===== src/rtl/pwm_reg_arbiter.sv =====
// pwm_reg_arbiter: round-robin arbiter sharing the pwm APB register port among NREQ requesters.
// Optional ACCESS-phase timeout is built only when PWM_ARB_TIMEOUT_EN is defined.
module pwm_reg_arbiter #(
  parameter int NREQ    = 3,
  parameter int AW      = 8,
  parameter int DW      = 32,
  parameter int TMO_CYC = 16
) (
  input  logic              clk_i,
  input  logic              rst_i,
  input  logic [NREQ-1:0]   req_valid_i,
  input  logic [NREQ-1:0]   req_write_i,
  input  logic [NREQ*AW-1:0] req_addr_i,
  input  logic [NREQ*DW-1:0] req_wdata_i,
  output logic [NREQ-1:0]   req_ready_o,
  output logic [NREQ-1:0]   rsp_valid_o,
  output logic [DW-1:0]     rsp_rdata_o,
  output logic              rsp_err_o,
  output logic              psel_o,
  output logic              penable_o,
  output logic              write_o,
  output logic [AW-1:0]     addr_o,
  output logic [DW-1:0]     wdata_o,
  input  logic [DW-1:0]     rdata_i,
  input  logic              pready_i,
  input  logic              pslverr_i,
  output logic              busy_o,
  output logic [1:0]        dbg_state_o
);

  localparam int IW = (NREQ > 1) ? $clog2(NREQ) : 1;

  typedef enum logic [1:0] {S_IDLE, S_SETUP, S_ACCESS, S_RESP} state_t;

  state_t          state_q, state_d;
  logic [IW-1:0]   rr_ptr_q;
  logic [IW-1:0]   gnt_q;
  logic            write_q;
  logic [AW-1:0]   addr_q;
  logic [DW-1:0]   wdata_q;
  logic [DW-1:0]   rdata_q;
  logic            err_q;
  logic [IW-1:0]   pick_idx;
  logic            pick_vld;
  logic            tmo_hit;

  function automatic logic [IW-1:0] wrap_add(input logic [IW-1:0] base, input int off);
    int s;
    s = int'(base) + off;
    if (s >= NREQ) s = s - NREQ;
    return IW'(s);
  endfunction

  // Descending scan so the requester closest to rr_ptr (lowest offset) is the final winner.
  always_comb begin
    pick_vld = 1'b0;
    pick_idx = '0;
    for (int i = NREQ - 1; i >= 0; i--) begin
      if (req_valid_i[wrap_add(rr_ptr_q, i)]) begin
        pick_vld = 1'b1;
        pick_idx = wrap_add(rr_ptr_q, i);
      end
    end
  end

`ifdef PWM_ARB_TIMEOUT_EN
  localparam int CW = $clog2(TMO_CYC) + 1;
  logic [CW-1:0] tmo_cnt_q;

  assign tmo_hit = !pready_i && (tmo_cnt_q == CW'(TMO_CYC - 1));

  // Cleared during SETUP so it reads 0 on the first ACCESS cycle.
  always_ff @(posedge clk_i) begin
    if (rst_i) begin
      tmo_cnt_q <= '0;
    end else if (state_q == S_SETUP) begin
      tmo_cnt_q <= '0;
    end else if (state_q == S_ACCESS && !pready_i) begin
      tmo_cnt_q <= tmo_cnt_q + 1'b1;
    end
  end
`else
  // No timeout path: ACCESS waits for pready indefinitely.
  assign tmo_hit = (TMO_CYC < 0);
`endif

  always_ff @(posedge clk_i) begin
    if (rst_i) state_q <= S_IDLE;
    else       state_q <= state_d;
  end

  always_comb begin
    state_d = state_q;
    case (state_q)
      S_IDLE:   if (pick_vld) state_d = S_SETUP;
      S_SETUP:  state_d = S_ACCESS;
      S_ACCESS: if (pready_i || tmo_hit) state_d = S_RESP;
      S_RESP:   state_d = S_IDLE;
      default:  state_d = S_IDLE;
    endcase
  end

  always_ff @(posedge clk_i) begin
    if (rst_i) begin
      rr_ptr_q <= '0;
      gnt_q    <= '0;
      write_q  <= 1'b0;
      addr_q   <= '0;
      wdata_q  <= '0;
      rdata_q  <= '0;
      err_q    <= 1'b0;
    end else begin
      case (state_q)
        S_IDLE: begin
          if (pick_vld) begin
            gnt_q   <= pick_idx;
            write_q <= req_write_i[pick_idx];
            addr_q  <= req_addr_i[pick_idx*AW +: AW];
            wdata_q <= req_wdata_i[pick_idx*DW +: DW];
          end
        end
        S_ACCESS: begin
          if (pready_i) begin
            rdata_q <= write_q ? '0 : rdata_i;
            err_q   <= pslverr_i;
          end else if (tmo_hit) begin
            rdata_q <= '0;
            err_q   <= 1'b1;
          end
        end
        S_RESP:  rr_ptr_q <= wrap_add(gnt_q, 1);
        default: ;
      endcase
    end
  end

  // Handshake: req_valid_i[k] is held with stable fields until req_ready_o[k] pulses for one
  // cycle (accepted at that clock edge); rsp_valid_o[k] is a one-cycle pulse with no back-pressure.
  always_comb begin
    req_ready_o = '0;
    rsp_valid_o = '0;
    rsp_rdata_o = '0;
    rsp_err_o   = 1'b0;
    if (state_q == S_IDLE && pick_vld && !rst_i) begin
      req_ready_o = NREQ'(1) << pick_idx;
    end
    if (state_q == S_RESP) begin
      rsp_valid_o = NREQ'(1) << gnt_q;
      rsp_rdata_o = rdata_q;
      rsp_err_o   = err_q;
    end
  end

  assign psel_o      = (state_q == S_SETUP) || (state_q == S_ACCESS);
  assign penable_o   = (state_q == S_ACCESS);
  assign write_o     = psel_o & write_q;
  assign addr_o      = addr_q;
  assign wdata_o     = wdata_q;
  assign busy_o      = (state_q != S_IDLE);
  assign dbg_state_o = state_q;

endmodule


===== config.mk =====
export PLATFORM = asap7
export DESIGN_NAME = pwm_reg_arbiter
export DESIGN_NICKNAME = d
export VERILOG_FILES = /design/src/rtl/pwm_reg_arbiter.sv
export SDC_FILE = /design/constraint.sdc
export NUM_CORES = 1
export LEC_CHECK = 0
export BUFFER_PORTS_ARGS = -buffer_cell BUFx4_ASAP7_75t_R
export CAP_MARGIN = 10
export CORE_MARGIN = 1
export CORE_UTILIZATION = 45
export CORNER = BC
export DETAILED_ROUTE_END_ITERATION = 8
export GPL_TIMING_DRIVEN = 0
export PLACE_DENSITY = 0.82
export SLEW_MARGIN = 5
export SYNTH_ARGS = -nofsm -noshare
export SYNTH_HDL_FRONTEND = slang
export SYNTH_SLANG_ARGS = --single-unit

===== constraint.sdc =====
# times in ps, capacitances in fF
create_clock -name clk_i -period 207 [get_ports clk_i]
set_input_delay 41.4 -clock clk_i [delete_from_list [all_inputs] [get_ports clk_i]]
set_output_delay 41.4 -clock clk_i [all_outputs]
set_load 2 [all_outputs]

===== asap7_excerpts/config.mk =====
# From asap7/config.mk (excerpt)
# The design's config.mk overrides what is set with ?=.
export DONT_USE_CELLS          = *x1p*_ASAP7* *xp*_ASAP7*
export DONT_USE_CELLS          += SDF* ICG*
export IO_PLACER_H             ?= M4
export IO_PLACER_V             ?= M5
export PLACE_DENSITY ?= 0.60
export MIN_ROUTING_LAYER       ?= M2
export MIN_CLK_ROUTING_LAYER   ?= M4
export MAX_ROUTING_LAYER       ?= M7

===== asap7_excerpts/tech.lef =====
# From asap7/lef/asap7_tech_1x_201209.lef (excerpt)
LAYER M2
  TYPE ROUTING ;
  DIRECTION HORIZONTAL ;
  WIDTH 0.018 ;
  PITCH 0.045 0.036 ;
END M2
LAYER M3
  TYPE ROUTING ;
  DIRECTION VERTICAL ;
  PITCH 0.036 ;
  WIDTH 0.018 ;
END M3
LAYER M4
  TYPE ROUTING ;
  DIRECTION HORIZONTAL ;
  PITCH 0.048 ;
  WIDTH 0.024 ;
END M4
LAYER M5
  TYPE ROUTING ;
  DIRECTION VERTICAL ;
  PITCH 0.048 ;
  WIDTH 0.024 ;
END M5
LAYER M6
  TYPE ROUTING ;
  DIRECTION HORIZONTAL ;
  PITCH 0.064 ;
  WIDTH 0.032 ;
END M6
LAYER M7
  TYPE ROUTING ;
  DIRECTION VERTICAL ;
  PITCH 0.064 ;
  WIDTH 0.032 ;
  TYPE ROUTING ;
  DIRECTION VERTICAL ;
END M7
# From asap7/lef/asap7sc7p5t_28_R_1x_220121a.lef (excerpt)
SITE asap7sc7p5t
  CLASS CORE ;
  SIZE 0.054 BY 0.270 ;
END asap7sc7p5t

===== asap7_excerpts/setRC.tcl =====
# From asap7/setRC.tcl (excerpt)
# kohm/um and fF/um, for estimates until the routed wires are extracted.
set_layer_rc -layer M2 -resistance 4.62311E-02 -capacitance 1.84542E-01
set_layer_rc -layer M3 -resistance 3.63251E-02 -capacitance 1.53955E-01
set_layer_rc -layer M4 -resistance 2.03083E-02 -capacitance 1.89434E-01
set_layer_rc -layer M5 -resistance 1.93005E-02 -capacitance 1.71593E-01
set_layer_rc -layer M6 -resistance 1.18619E-02 -capacitance 1.76146E-01
set_layer_rc -layer M7 -resistance 1.25311E-02 -capacitance 1.47030E-01
set_wire_rc -signal -resistance 3.23151E-02 -capacitance 1.73323E-01
set_wire_rc -clock -resistance 5.13971E-02 -capacitance 1.44549E-01

===== asap7_excerpts/cells.lib =====
/* An excerpt, not the whole library; the values are those that the flow read. It holds, for a
   selection of cell families, the type with the most instances after synthesis of the first run. It
   also covers part of the worst setup path after layout of the first run. Delay tables are given
   for some arcs of that path. All files have the units and conditions of the first. Other cells,
   attributes and tables are omitted. */
/* asap7/lib/NLDM/asap7sc7p5t_INVBUF_RVT_FF_nldm_220122.lib.gz */
library (asap7sc7p5t_INVBUF_RVT_FF_nldm_211120) {
  delay_model : table_lookup;
  capacitive_load_unit (1,ff);
  leakage_power_unit : "1pW";
  time_unit : "1ps";
  voltage_unit : "1V";
  input_threshold_pct_fall : 50;
  input_threshold_pct_rise : 50;
  nom_temperature : 0;
  nom_voltage : 0.77;
  output_threshold_pct_fall : 50;
  output_threshold_pct_rise : 50;
  slew_lower_threshold_pct_fall : 10;
  slew_lower_threshold_pct_rise : 10;
  slew_upper_threshold_pct_fall : 90;
  slew_upper_threshold_pct_rise : 90;
  operating_conditions (PVT_0P77V_0C) {
    process : 1;
    temperature : 0;
    voltage : 0.77;
  }
  lu_table_template (delay_template_7x7_x1) {
    variable_1 : input_net_transition;
    variable_2 : total_output_net_capacitance;
  }
  cell (INVx1_ASAP7_75t_R) {
    area : 0.04374;
    pin (Y) {
      direction : output;
      function : "!A";
      timing () {
        related_pin : "A";
        timing_sense : negative_unate;
        timing_type : combinational;
        cell_rise (delay_template_7x7_x1) {
          index_1 ("5, 10, 20, 40, 80, 160, 320");
          index_2 ("0.72, 1.44, 2.88, 5.76, 11.52, 23.04, 46.08");
          values ( \
            "5.14806, 7.10554, 10.9386, 18.4988, 33.611, 63.8098, 124.057", \
            "6.61307, 8.77241, 12.5882, 20.1878, 35.2695, 65.3812, 125.717", \
            "8.68634, 11.5546, 16.0743, 23.6779, 38.7117, 68.7532, 129.057", \
            "11.5826, 15.3862, 21.4407, 30.6086, 45.8807, 76.0423, 136.01", \
            "15.5679, 20.7902, 28.861, 41.2033, 59.6935, 89.9615, 149.886", \
            "21.3729, 28.3053, 39.0587, 55.8996, 80.5968, 117.616, 178.899", \
            "30.1036, 39.2435, 53.6985, 75.924, 109.691, 159.007, 233.942" \
          );
        }
      }
    }
    pin (A) {
      direction : input;
      capacitance : 0.683716;
    }
  }
}
/* asap7/lib/NLDM/asap7sc7p5t_OA_RVT_FF_nldm_211120.lib.gz */
library (asap7sc7p5t_OA_RVT_FF_nldm_211120) {
  cell (OA21x2_ASAP7_75t_R) {
    area : 0.10206;
    leakage_power () {
      value : 118.393;
    }
    pin (Y) {
      direction : output;
      function : "(A1 * B) + (A2 * B)";
    }
    pin (A1) {
      direction : input;
      capacitance : 0.618357;
    }
    pin (A2) {
      direction : input;
      capacitance : 0.64849;
    }
    pin (B) {
      direction : input;
      capacitance : 0.636321;
    }
  }
}
/* asap7/lib/NLDM/asap7sc7p5t_SIMPLE_RVT_FF_nldm_211120.lib.gz */
library (asap7sc7p5t_SIMPLE_RVT_FF_nldm_250407) {
  lu_table_template (delay_template_7x7) {
    variable_1 : input_net_transition;
    variable_2 : total_output_net_capacitance;
  }
  cell (AND3x1_ASAP7_75t_R) {
    area : 0.08748;
    pin (Y) {
      direction : output;
      function : "(A * B * C)";
      timing () {
        related_pin : "C";
        timing_sense : positive_unate;
        timing_type : combinational;
        cell_rise (delay_template_7x7) {
          index_1 ("5, 10, 20, 40, 80, 160, 320");
          index_2 ("0.72, 1.44, 2.88, 5.76, 11.52, 23.04, 46.08");
          values ( \
            "17.1344, 19.7394, 24.1915, 32.1907, 47.435, 77.6336, 137.918", \
            "17.804, 20.4043, 24.8589, 32.8505, 48.1122, 78.3154, 138.603", \
            "19.0026, 21.6116, 26.0782, 34.0846, 49.3432, 79.5548, 139.834", \
            "20.7297, 23.4116, 27.9541, 36.0842, 51.4143, 81.6178, 141.896", \
            "23.4045, 26.1564, 30.7353, 38.9204, 54.353, 84.6764, 144.965", \
            "27.0181, 29.9648, 34.7576, 43.1155, 58.604, 88.9535, 149.403", \
            "31.4445, 34.7351, 39.9432, 48.6956, 64.5387, 95.1238, 155.654" \
          );
        }
      }
    }
    pin (A) {
      direction : input;
      capacitance : 0.653322;
    }
    pin (B) {
      direction : input;
      capacitance : 0.612447;
    }
    pin (C) {
      direction : input;
      capacitance : 0.645417;
    }
  }
  cell (NOR2x1_ASAP7_75t_R) {
    area : 0.08748;
    cell_leakage_power : 45.8729;
    leakage_power () {
      value : 45.8729;
    }
    pin (Y) {
      direction : output;
      function : "(!A * !B)";
    }
    pin (A) {
      direction : input;
      capacitance : 1.08944;
    }
    pin (B) {
      direction : input;
      capacitance : 1.10419;
    }
  }
}
/* asap7/lib/NLDM/asap7sc7p5t_SEQ_RVT_FF_nldm_220123.lib */
library (asap7sc7p5t_SEQ_RVT_FF_nldm_220123) {
  cell (DFFHQNx1_ASAP7_75t_R) {
    area : 0.2916;
    leakage_power () {
      value : 150.698;
    }
    pin (QN) {
      direction : output;
      function : "IQN";
    }
    pin (CLK) {
      direction : input;
      capacitance : 0.52201;
    }
    pin (D) {
      direction : input;
      capacitance : 0.62135;
    }
    ff (IQN,IQNN) {
      clocked_on : "CLK";
      next_state : "!D";
    }
  }
}

Yosys cells after proc, flatten, opt, wreduce, memory -nomap -nowiden. Index checks and enable logic that the tools add are counted.

Bits of input ports: 162. Output and inout port bits: 85. Flip-flop bits (word level): 80.

Add/subtract/negate cells: 7. Bitwise operators: 1. Mux-type cells: 28. Magnitude comparators: 8. Equality and inequality tests: 5. Reduce and logical (&&, ||, !) cells: 9. Shift operators: 4.

Operator list (count): 2-to-1 mux 32 bit (3); indexed part select 96 x 8 -> 32 bit (1); indexed part select 24 x 6 -> 8 bit (1); 2-to-1 mux 2 bit (9); less-than comparator 2 x 3 -> 1 bit, second input constant (4); >= comparator 3 x 2 -> 1 bit, second input constant (3); 2-to-1 mux 1 bit (9); binary-select mux 1 bit (select 2 bit) (4); one-hot mux 2 bit (4 select lines) (1); subtractor 2 bit, second input constant (4); adder 2 x 1 -> 3 bit, second input constant (2); 2-to-1 mux 3 bit (2); AND reduction 2 bit (3); left shift 1 x 2 -> 3 bit, first input constant (2); equality test 2 bit, second input constant (2); adder 2 x 2 -> 3 bit, second input constant (1); equality test 2 x 1 -> 1 bit, second input constant (1); >= comparator 2 bit, second input constant (1); logical AND 1 bit (2); zero test 2 bit (1); inequality test 2 x 1 -> 1 bit, second input constant (1); inequality test 2 bit, second input constant (1); nonzero test 2 bit (1); bitwise AND 1 bit (1); other kinds (2) (2).

Logic depth before layout (Yosys ltp). Gate-level depths: netlist of the first run.

Word-level depth: 11. Depth in mapped cells: 8. Gate-level depth less buffers: 5.

Worst setup path before layout of the first run. OpenSTA, ideal clock, no wires.

Kind: register to output. Start point: reg state_q[0] (netlist: dbg_state_o[0]). End point: out req_ready_o[0]. Path buffers: 3. Cell stages (with the launch flop): 7. Arrival: 157.6 ps. Path slack: 8.0 ps. Data required time: 165.6 ps. Path through: DFFHQNx1 BUFx2 AND2x2 AND3x1 BUFx2 BUFx2 AND3x1.

Word-level cells in the longest chain between the ends: 4.

RTL lines: start, declared (line 35) `state_t state_q, state_d;`; start signal, assigned (line 89) `else state_q <= state_d;`; zero test 2 bit (line 144) `if (state_q == S_IDLE && pick_vld && !rst_i) begin`; logical AND 1 bit (2 in a row) (line 144); 2-to-1 mux 3 bit (line 144); end, declared (line 15) `output logic [NREQ-1:0] req_ready_o,`.

Every way passes these cells.

Worst setup path in the final report of the first run.
Start point: reg rr_ptr_q[0]. End point: out req_ready_o[0].

Word-level cells in the longest chain between the ends: 11. Elaborated cells on any way between the ends: 27. Those cells by class: 5 x add/sub; 3 x order compare; 1 x shift; 16 x mux; 2 x reduce/logical.

RTL lines: start, declared (line 36) `logic [IW-1:0] rr_ptr_q;`; start signal, assigned (line 131) `S_RESP: rr_ptr_q <= wrap_add(gnt_q, 1);`; adder 2 x 2 -> 3 bit (line 49) `s = int'(base) + off;`; >= comparator 3 x 2 -> 1 bit or subtractor 2 bit (tied branches) (line 50) `if (s >= NREQ) s = s - NREQ;`; 2-to-1 mux 2 bit (line 50); binary-select mux 1 bit (select 2 bit) (line 59) `if (req_valid_i[wrap_add(rr_ptr_q, i)]) begin`; 2-to-1 mux 1 bit (implied by the code) (line 59); 2-to-1 mux 1 bit (3 in a row) (line 59); logical AND 1 bit (2 in a row) (line 144); 2-to-1 mux 3 bit * (line 144).

Every way passes the cells marked *; elsewhere a longest branch is shown, timed or not. The select of a mux whose other input is x is not followed.

The excerpt's cells in the synthesized netlist of the first run.
Instances and area: OA21x2 (count 118, area of all instances 12.043 µm²); NOR2x1 (count 112, area of all instances 9.798 µm²); DFFHQNx1 (count 80, area of all instances 23.328 µm²); AND3x1 (count 80, area of all instances 6.998 µm²); INVx1 (count 52, area of all instances 2.274 µm²); types not in the excerpt (12) (count 158, area of all instances 15.848 µm²); all cells (count 600, area of all instances 70.290 µm²).

Worst setup path after layout of the first run, arc by arc. Loads are pin plus wire capacitance. Wire resistance can move a delay away from a plain table lookup.

Kind: register to output. Launch clock arrival: 46.5 ps.

Arc by arc: DFFHQNx1 (arc CLK->QN, edges rise->rise, input wire delay 0.0 ps, input slew 18.5 ps, output load 3.41 fF, cell delay 47.7 ps, output arrival 94.3 ps); AO21x2 (arc A1->Y, edges rise->rise, input wire delay 0.6 ps, input slew 29.6 ps, output load 1.92 fF, cell delay 19.7 ps, output arrival 114.5 ps); AOI221x1 (arc B1->Y, edges rise->fall, input wire delay 0.2 ps, input slew 10.3 ps, output load 2.28 fF, cell delay 18.2 ps, output arrival 132.9 ps); BUFx3 (arc A->Y, edges fall->fall, input wire delay 0.3 ps, input slew 31.6 ps, output load 2.94 fF, cell delay 21.2 ps, output arrival 154.4 ps); INVx1 (arc A->Y, edges fall->rise, input wire delay 0.2 ps, input slew 9.2 ps, output load 0.71 fF, cell delay 6.3 ps, output arrival 161.0 ps); AND3x1 (arc C->Y, edges rise->rise, input wire delay 0.1 ps, input slew 7.2 ps, output load 1.14 fF, cell delay 18.9 ps, output arrival 179.9 ps); BUFx4f (arc A->Y, edges rise->rise, input wire delay 0.1 ps, input slew 11.4 ps, output load 2.55 fF, cell delay 13.9 ps, output arrival 193.9 ps).

Arrival: 194.2 ps. Data required time: 165.6 ps. Path slack: -28.6 ps.

==> qor.yml, run 1 <==
setup_path:
  worst_r2r_endpoint: "addr_o[7]$_SDFFE_PP0P_"
  cp_top_family: "flip-flops"
  crit_required_ps: 166
  critPathBufInv: 3
  reg2reg_depth: 9
  cpMaxStageDelayCell: "DFFHQNx1"
  cp.depth: 6
  crit_chain: "AO21x2 > AOI221x1 > BUFx3 > INVx1 > AND3x1 > BUFx4f"
  crit_type: "reg -> out"
  cpPeakStageDelay_ps: 48
  r2r-start: "dbg_state_o[0]$_SDFFE_PP0P_"
  cp-end-kind: "primary output"
  rrSetupSlack_ps: 7
  cp_max_fo: 4
  critical_path_arrival_ps: 194
  cp-start-kind: "flop"
synth:
  synth_nets: 762
  synth_seq_cells: 80
  synth_warnings: 1
  yosys.cell_types.count: 17
  netlist_top_cells_area: "DFFHQNx1 (33%), OA21x2 (17%), NOR2x1 (14%)"
  synthCells: 600
  syn-cell-area_um2: 70.3
  synth_area_per_cell_um2: 0.117
  synth_area_leader_cell: "DFFHQNx1"
  yosysTopAreaCellShare_pct: 33.2
  seq_area_frac_synth_pct: 33.2
timing:
  fin_crit_sh_pct: 114
  setup_tns_ps: -787
  finalWorstSetupSlack_ps: -28.6
  tightestPinTransition_ps: 49.7
  finalHoldViolCount: 0
  rsz0062_at_grt: "true"
  maxClockFrequency_mhz: 4240
  whs_ps: 6.71
  setup_viol: 40
  period_needed_ps: 236
  fin_skew_ps: 2.86
  final_max_slew_viol_count: 0
  slew_headroom_pct: 84.5
route:
  drt-total-wl_um: 2050
  via_per_inst: 6.98
  drt_iter0_drc: 191
  drc: 0
  via_count: 6822
  ant_nets: 0
  first_pass_iters: 4
  wire_per_inst_um: 2.10
die:
  dieArea_um2: 210
  dieHeight_um: 14.5
  start_util_pct: 46.6
  ios: 247
  die_x_um: 14.5
  fp-row-count: 45
  core_area_um2: 151
cts:
  cts_buffer_depth: 2
  clk_latency_ps: 48
  h-tree-depth: 3
  numCtsBuffers: 9
  cts_sinks: 80
  root_buffer: "BUFx4"
  path_clk_slew_ps: 19
  ctsHoldBuffers: 0
  cts_tree: "built"
min_path:
  whs_path_depth: 2
  worstHoldPathType: "in -> reg"
  hold_start: "rst_i"
  whs_endpoint: "dbg_state_o[1]$_SDFFE_PP0P_"
cells_and_area:
  fillers: 812
  finalNetCount: 1044
  antenna_cells: 0
  drive_gt1_share_pct: 54.0
  syn_to_final_growth_pct: 48.8
grt:
  grtUsageTotal_pct: 11.6
  grt_pass1_vias: 6610
  grt_pass1_wl_um: 3160
  grt_overflow: 0
  grt_max_degree: 14
power:
  power.leakage_nw: 72.7
  power_density_nw_per_um2: 18700
  worst_ir_drop_vdd_mv: 5.74
  power_mw: 1.95
flow_run:
  maxCapViolations: 0
place:
  io_buffer_count: 246
  routabilityCongestion: 0.582
  place_hpwl_um: 1600
outcome:
  violations: "setup timing"
  status: "finished, violations left"
-- synth_stat cells (all sizes together) --
master and number:
AND2 8, AND3 80, AO21 7, AO221 41, AOI21 1, AOI221 1
BUF 53, DFFHQN 80, INV 52, NOR2 112, OA21 118, OA22 1
OR2 2, OR3 43, XNOR2 1
-- worst register-to-register path, stage by stage, from the launching register on --
cell and delay [ps]:
DFFHQNx1 38, BUFx3 16, AND2x4 15, AND3x1 20, BUFx6f 14, BUFx4f 13, BUFx3 17, BUFx2 26
OA21x2 20, OA21x2 15
-- logic make-up after synthesis --
group | synth area share (%)
and+or+nand+nor | 30.5
AOI/OAI and AO/OA | 27.2
buffers and inverters | 8.90
DFF | 33.2
xor gates and xnor gates | 0.228
-- registers in the layout (all words and copies together), names as in the netlist --
name / flops
wdata_o: 32
write_q: 1
err_q: 1
gnt_q: 2
dbg_state_o: 2
addr_o: 8
rdata_q: 32
rr_ptr_q: 2
-- power by group --
part           internal (mW)  switching [mW]
Combinational          0.467           0.317
Sequential             0.684          0.0483
Clock                  0.222           0.215
-- worst max path at each step --
stage,startpoint,end,slack (ps)
after floorplan,dbg_state_o[0]$_SDFFE_PP0P_,req_ready_o[0],8
after global placement,rst_i,req_ready_o[0],-33
after detailed placement,rst_i,req_ready_o[0],-34
after CTS,dbg_state_o[0]$_SDFFE_PP0P_,req_ready_o[0],-31
after global routing,dbg_state_o[0]$_SDFFE_PP0P_,req_ready_o[0],-36
final,rr_ptr_q[0]$_SDFFE_PP0P_,req_ready_o[0],-29
-- per-stage QoR --
stage / std cells / instance area (µm²) / worst slack (ps) / util (%)
3_3_place_gp: 936 / 98.0 / -33.2 / 65.0
4_1_cts: 968 / 103 / -30.9 / 68.0
2_1_floorplan: 600 / 70.3 / 7.99 / -
3_5_place_dp: 936 / 98.0 / -33.7 / 65.0
5_1_grt: 977 / 105 / -36.5 / 69.3
6_report: 977 / 105 / -28.6 / 69.3
-- placed cells by master, fill, tap and decap left out, drive strengths merged --
master / netlist / routed
BUF: 53 / 336
OA21: 118 / 118
NOR2: 112 / 112
AND3: 80 / 80
DFFHQN: 80 / 80
INV: 52 / 55
OR3: 43 / 43
AO221: 41 / 41
AND2: 8 / 8
AO21: 7 / 7
OR2: 2 / 3
XNOR2: 1 / 1
OA22: 1 / 1
AOI221: 1 / 1
AOI21: 1 / 1
-- cell type report --
| class | count | area (µm²) | share of cell area [%] |
|---|---|---|---|
| inverters | 52 | 2.32 | 2.22 |
| flip-flops and latches | 80 | 23.3 | 22.3 |
| repair buffers | 271 | 28.1 | 26.9 |
| plain buffers | 52 | 4.94 | 4.73 |
| well taps | 90 | 2.62 | 2.51 |
| clock buffers | 13 | 1.74 | 1.66 |
| clock inverters | 3 | 0.248 | 0.237 |
| multi-input cells | 416 | 41.3 | 39.5 |
-- layer usage --
layer  global-route usage [%]  routed length (µm)  vias up
M1                          -                   -     2640
M2                       24.1                 709     3485
M3                       21.6                 910      545
M4                       5.75                 283      152
M5                       5.36                 147        0
M6                          0                   0        0
M7                          0                   0        -
-- repair_timing --
action                     4_1_cts  5_1_grt
setup buffers                   17        7
resized for setup               42       22
gates cloned                     0        3
pin swaps                        5        6
setup endpoints to repair       60       66
Note: power is estimated with default switching activity, not from simulation.
==> run 2: changes to the inputs <==
--- a/config.mk
+++ b/config.mk
@@ -5,6 +5,7 @@
 export SDC_FILE = /design/constraint.sdc
 export NUM_CORES = 1
 export LEC_CHECK = 0
+export ABC_AREA = 1
 export BUFFER_PORTS_ARGS = -buffer_cell BUFx4_ASAP7_75t_R
 export CAP_MARGIN = 10
 export CORE_MARGIN = 1
@@ -12,7 +13,7 @@
 export CORNER = BC
 export DETAILED_ROUTE_END_ITERATION = 8
 export GPL_TIMING_DRIVEN = 0
-export PLACE_DENSITY = 0.82
+export PLACE_DENSITY = 0.8
 export SLEW_MARGIN = 5
 export SYNTH_ARGS = -nofsm -noshare
 export SYNTH_HDL_FRONTEND = slang
==> qor.yml, run 2 <==
cells_and_area:
  syn_to_final_growth_pct: 57.0
  finalNetCount: 1153  # +10%
  antenna_cells: 0  # unchanged
  drive_gt1_share_pct: 47.0  # -7.0 points
  mostFrequentLayoutCells: "BUFx4 (213), INVx1 (165), NAND2x1 (99)"
  design_area_um2: 119  # +14%
  fillers: 858  # +5.7%
  final_common_cell: "BUFx4"
die:
  fp-row-count: 47  # +4.4%
  ios: 247  # unchanged
  die_x_um: 15.0  # +3.4%
  dieArea_um2: 225  # +7.0%
  start_util_pct: 46.2  # -0.37 points
  dieHeight_um: 15.0  # +3.4%
  core_area_um2: 164  # +9.0%
synth:
  synth_most_common_cell: "INVx1"
  synth_warnings: 1  # unchanged
  synth_nets: 856  # +12%
  seq_area_frac_synth_pct: 30.7  # -2.5 points
  syn-cell-area_um2: 76.0  # +8.1%
  synth_area_leader_cell: "DFFHQNx1"
  ys.flop_type: "DFFHQNx1"
  netlist_top_cells_area: "DFFHQNx1 (31%), OAI21x1 (13%), NAND2x1 (13%)"
  synthCells: 694  # +16%
  synth_commonest_cells: "INVx1 (168), NAND2x1 (113), OAI21x1 (86), DFFHQNx1 (80), AOI21x1 (43)"
  yosysTopAreaCellShare_pct: 30.7  # -2.5 points
  synth_area_per_cell_um2: 0.109  # -6.5%
  yosys.cell_types.count: 26  # +9
  synthArstFlopShare_pct: 0  # unchanged
  synth_seq_cells: 80  # unchanged
cts:
  h-tree-depth: 3  # unchanged
  ctsHoldBuffers: 0  # unchanged
  numCtsBuffers: 9  # unchanged
  cts_buffer_depth: 2  # unchanged
  clk_latency_ps: 49  # +2 ps
  cts_sinks: 80  # unchanged
  root_buffer: "BUFx4"
  path_clk_slew_ps: 23  # +4 ps
  cts_tree: "built"
timing:
  final_max_slew_viol_count: 0  # unchanged
  finalWorstSetupSlack_ps: -70.0  # -41.3 ps
  whs_ps: 3.01  # -3.70 ps
  slew_headroom_pct: 82.6  # -1.9 points
  rsz0062_at_grt: "true"
  fin_skew_ps: 3.43  # +0.570 ps
  tightestPinTransition_ps: 55.7  # +6.04 ps
  maxClockFrequency_mhz: 3610  # -15%
  setup_viol: 83  # +110%
  finalHoldViolCount: 0  # unchanged
  fin_crit_sh_pct: 134  # +20 points
  period_needed_ps: 277  # +41.3 ps
  setup_tns_ps: -1730  # -943 ps
grt:
  m4_usage_pct: 5.99  # +0.24 points
  grt_overflow: 0  # unchanged
  grt_pass1_wl_um: 3050  # -3.3%
  use_m2_pct: 22.5  # -1.7 points
  grt_max_degree: 17  # +3
  grtUsageTotal_pct: 10.6  # -0.92 points
  grt_pass1_vias: 6240  # -5.6%
  gr-max-usage-layer: "M2"
  grt.m3_usage_pct: 18.5  # -3.1 points
flow_run:
  maxCapViolations: 0  # unchanged
setup_path:
  cp-start-kind: "flop"
  critPathLaunch: "rr_ptr_q[1]$_SDFFE_PP0P_"
  cp-end-kind: "primary output"
  crit_end: "req_ready_o[0]"
  r2r-start: "rr_ptr_q[0]$_SDFFE_PP0P_"
  crit_type: "reg -> out"
  reg2reg_depth: 15  # +6
  cp_max_fo: 5  # +1
  crit_required_ps: 166  # about the same
  critical_path_arrival_ps: 236  # +41 ps
  rrSetupSlack_ps: -24  # -31 ps
  worst_r2r_endpoint: "wdata_o[19]$_SDFFE_PP0P_"
route:
  drt_iter0_drc: 137  # -28%
  wire_per_inst_um: 1.83  # -13%
  drt-total-wl_um: 2000  # -2.6%
  via_count: 6531  # -4.3%
  drc: 0  # unchanged
  first_pass_iters: 4  # unchanged
  via_per_inst: 5.99  # -14%
  ant_nets: 0  # unchanged
outcome:
  status: "finished, violations left"
  violations: "setup timing"
place:
  place_hpwl_um: 1480  # -7.7%
  pre_cts_ws_ps: -64.1  # -30.4 ps
  dpl_cell_area_um2: 104  # +6.2%
  io_buffer_count: 246  # unchanged
  routabilityCongestion: 0.570  # -1.9%
power:
  worst_ir_drop_vdd_mv: 5.88  # +2.5%
  power_density_nw_per_um2: 17600  # -5.8%
  power.leakage_nw: 88.2  # +21%
min_path:
  whs_path_depth: 2  # unchanged
  worstHoldPathType: "in -> reg"
## run 2: metrics by stage
step           power, mW  utilization [%]  cells
2_1_floorplan       1.25                -    694
3_3_place_gp        1.52             63.3   1034
3_5_place_dp        1.53             63.3   1034
4_1_cts             2.06             69.4   1081
5_1_grt             2.16             72.5   1090
6_report            2.10             72.5   1090
## run 2: how the worst min path moves through the flow
stage	startpoint	to	slack, ps
CTS	rst_i	dbg_state_o[1]$_SDFFE_PP0P_	2
global route	rst_i	dbg_state_o[1]$_SDFFE_PP0P_	1
finish	rst_i	dbg_state_o[1]$_SDFFE_PP0P_	3
floorplan	rst_i	dbg_state_o[1]$_SDFFE_PP0P_	38
detailed placement	wdata_o[29]$_SDFFE_PP0P_	wdata_o[29]$_SDFFE_PP0P_	46
global placement	wdata_o[18]$_SDFFE_PP0P_	wdata_o[18]$_SDFFE_PP0P_	46
## run 2: cells by family (layout without fill, tap and decap cells)
| kind of cell | count (synthesis) | count (layout) | share of synthesized area [%] |
|---|---|---|---|
| simple gates | 194 | 195 | 24.1 |
| compound gates | 200 | 200 | 29.4 |
| flops | 80 | 80 | 30.7 |
| buf+inv | 218 | 519 | 15.4 |
| xor+xnor | 2 | 2 | 0.441 |
## run 2: layout make-up
cell class / count / area, µm² / share of cell area (%)
Multi-Input combinational cell: 397 / 44.4 / 37.2
Timing Repair Buffer: 286 / 32.9 / 27.6
Sequential cell: 80 / 23.3 / 19.6
Inverter: 174 / 7.89 / 6.61
Buffer: 43 / 5.38 / 4.51
Tap cell: 94 / 2.74 / 2.30
Clock buffer: 10 / 1.36 / 1.14
Clock inverter: 6 / 1.31 / 1.10
## run 2: metal layers
layer  wire length (µm)  up-vias
M2                  703     3252
M1                    -     2706
M6                    0        0
M5                  163        0
M3                  860      421
M4                  270      152
M7                    0        -
## run 2: what timing repair did
item | 4_1_cts | 5_1_grt
pin swaps | 6 | 9
endpoints found under the setup margin | 81 | 82
gates resized for setup | 105 | 116
endpoints found under the hold margin | 0 | 0
gates cloned | 9 | 1
setup buffers | 22 | 10
## run 2: critical path: stages (launching register included)
cell      delay [ps]
DFFHQNx1          41
BUFx6f            17
XOR2x1            21
NOR2x2            11
INVx2              8
AND4x1            23
BUFx6f            16
INVx6              6
BUFx12f           12
AND3x4            16
BUFx6f            12
## run 2: where the power goes
| part | internal (mW) | total, mW | switching, mW | leakage (nW) |
|---|---|---|---|---|
| combinational | 0.462 | 0.916 | 0.454 | 73.5 |
| sequential | 0.703 | 0.728 | 0.0248 | 13.0 |
| clock | 0.196 | 0.455 | 0.258 | 1.70 |
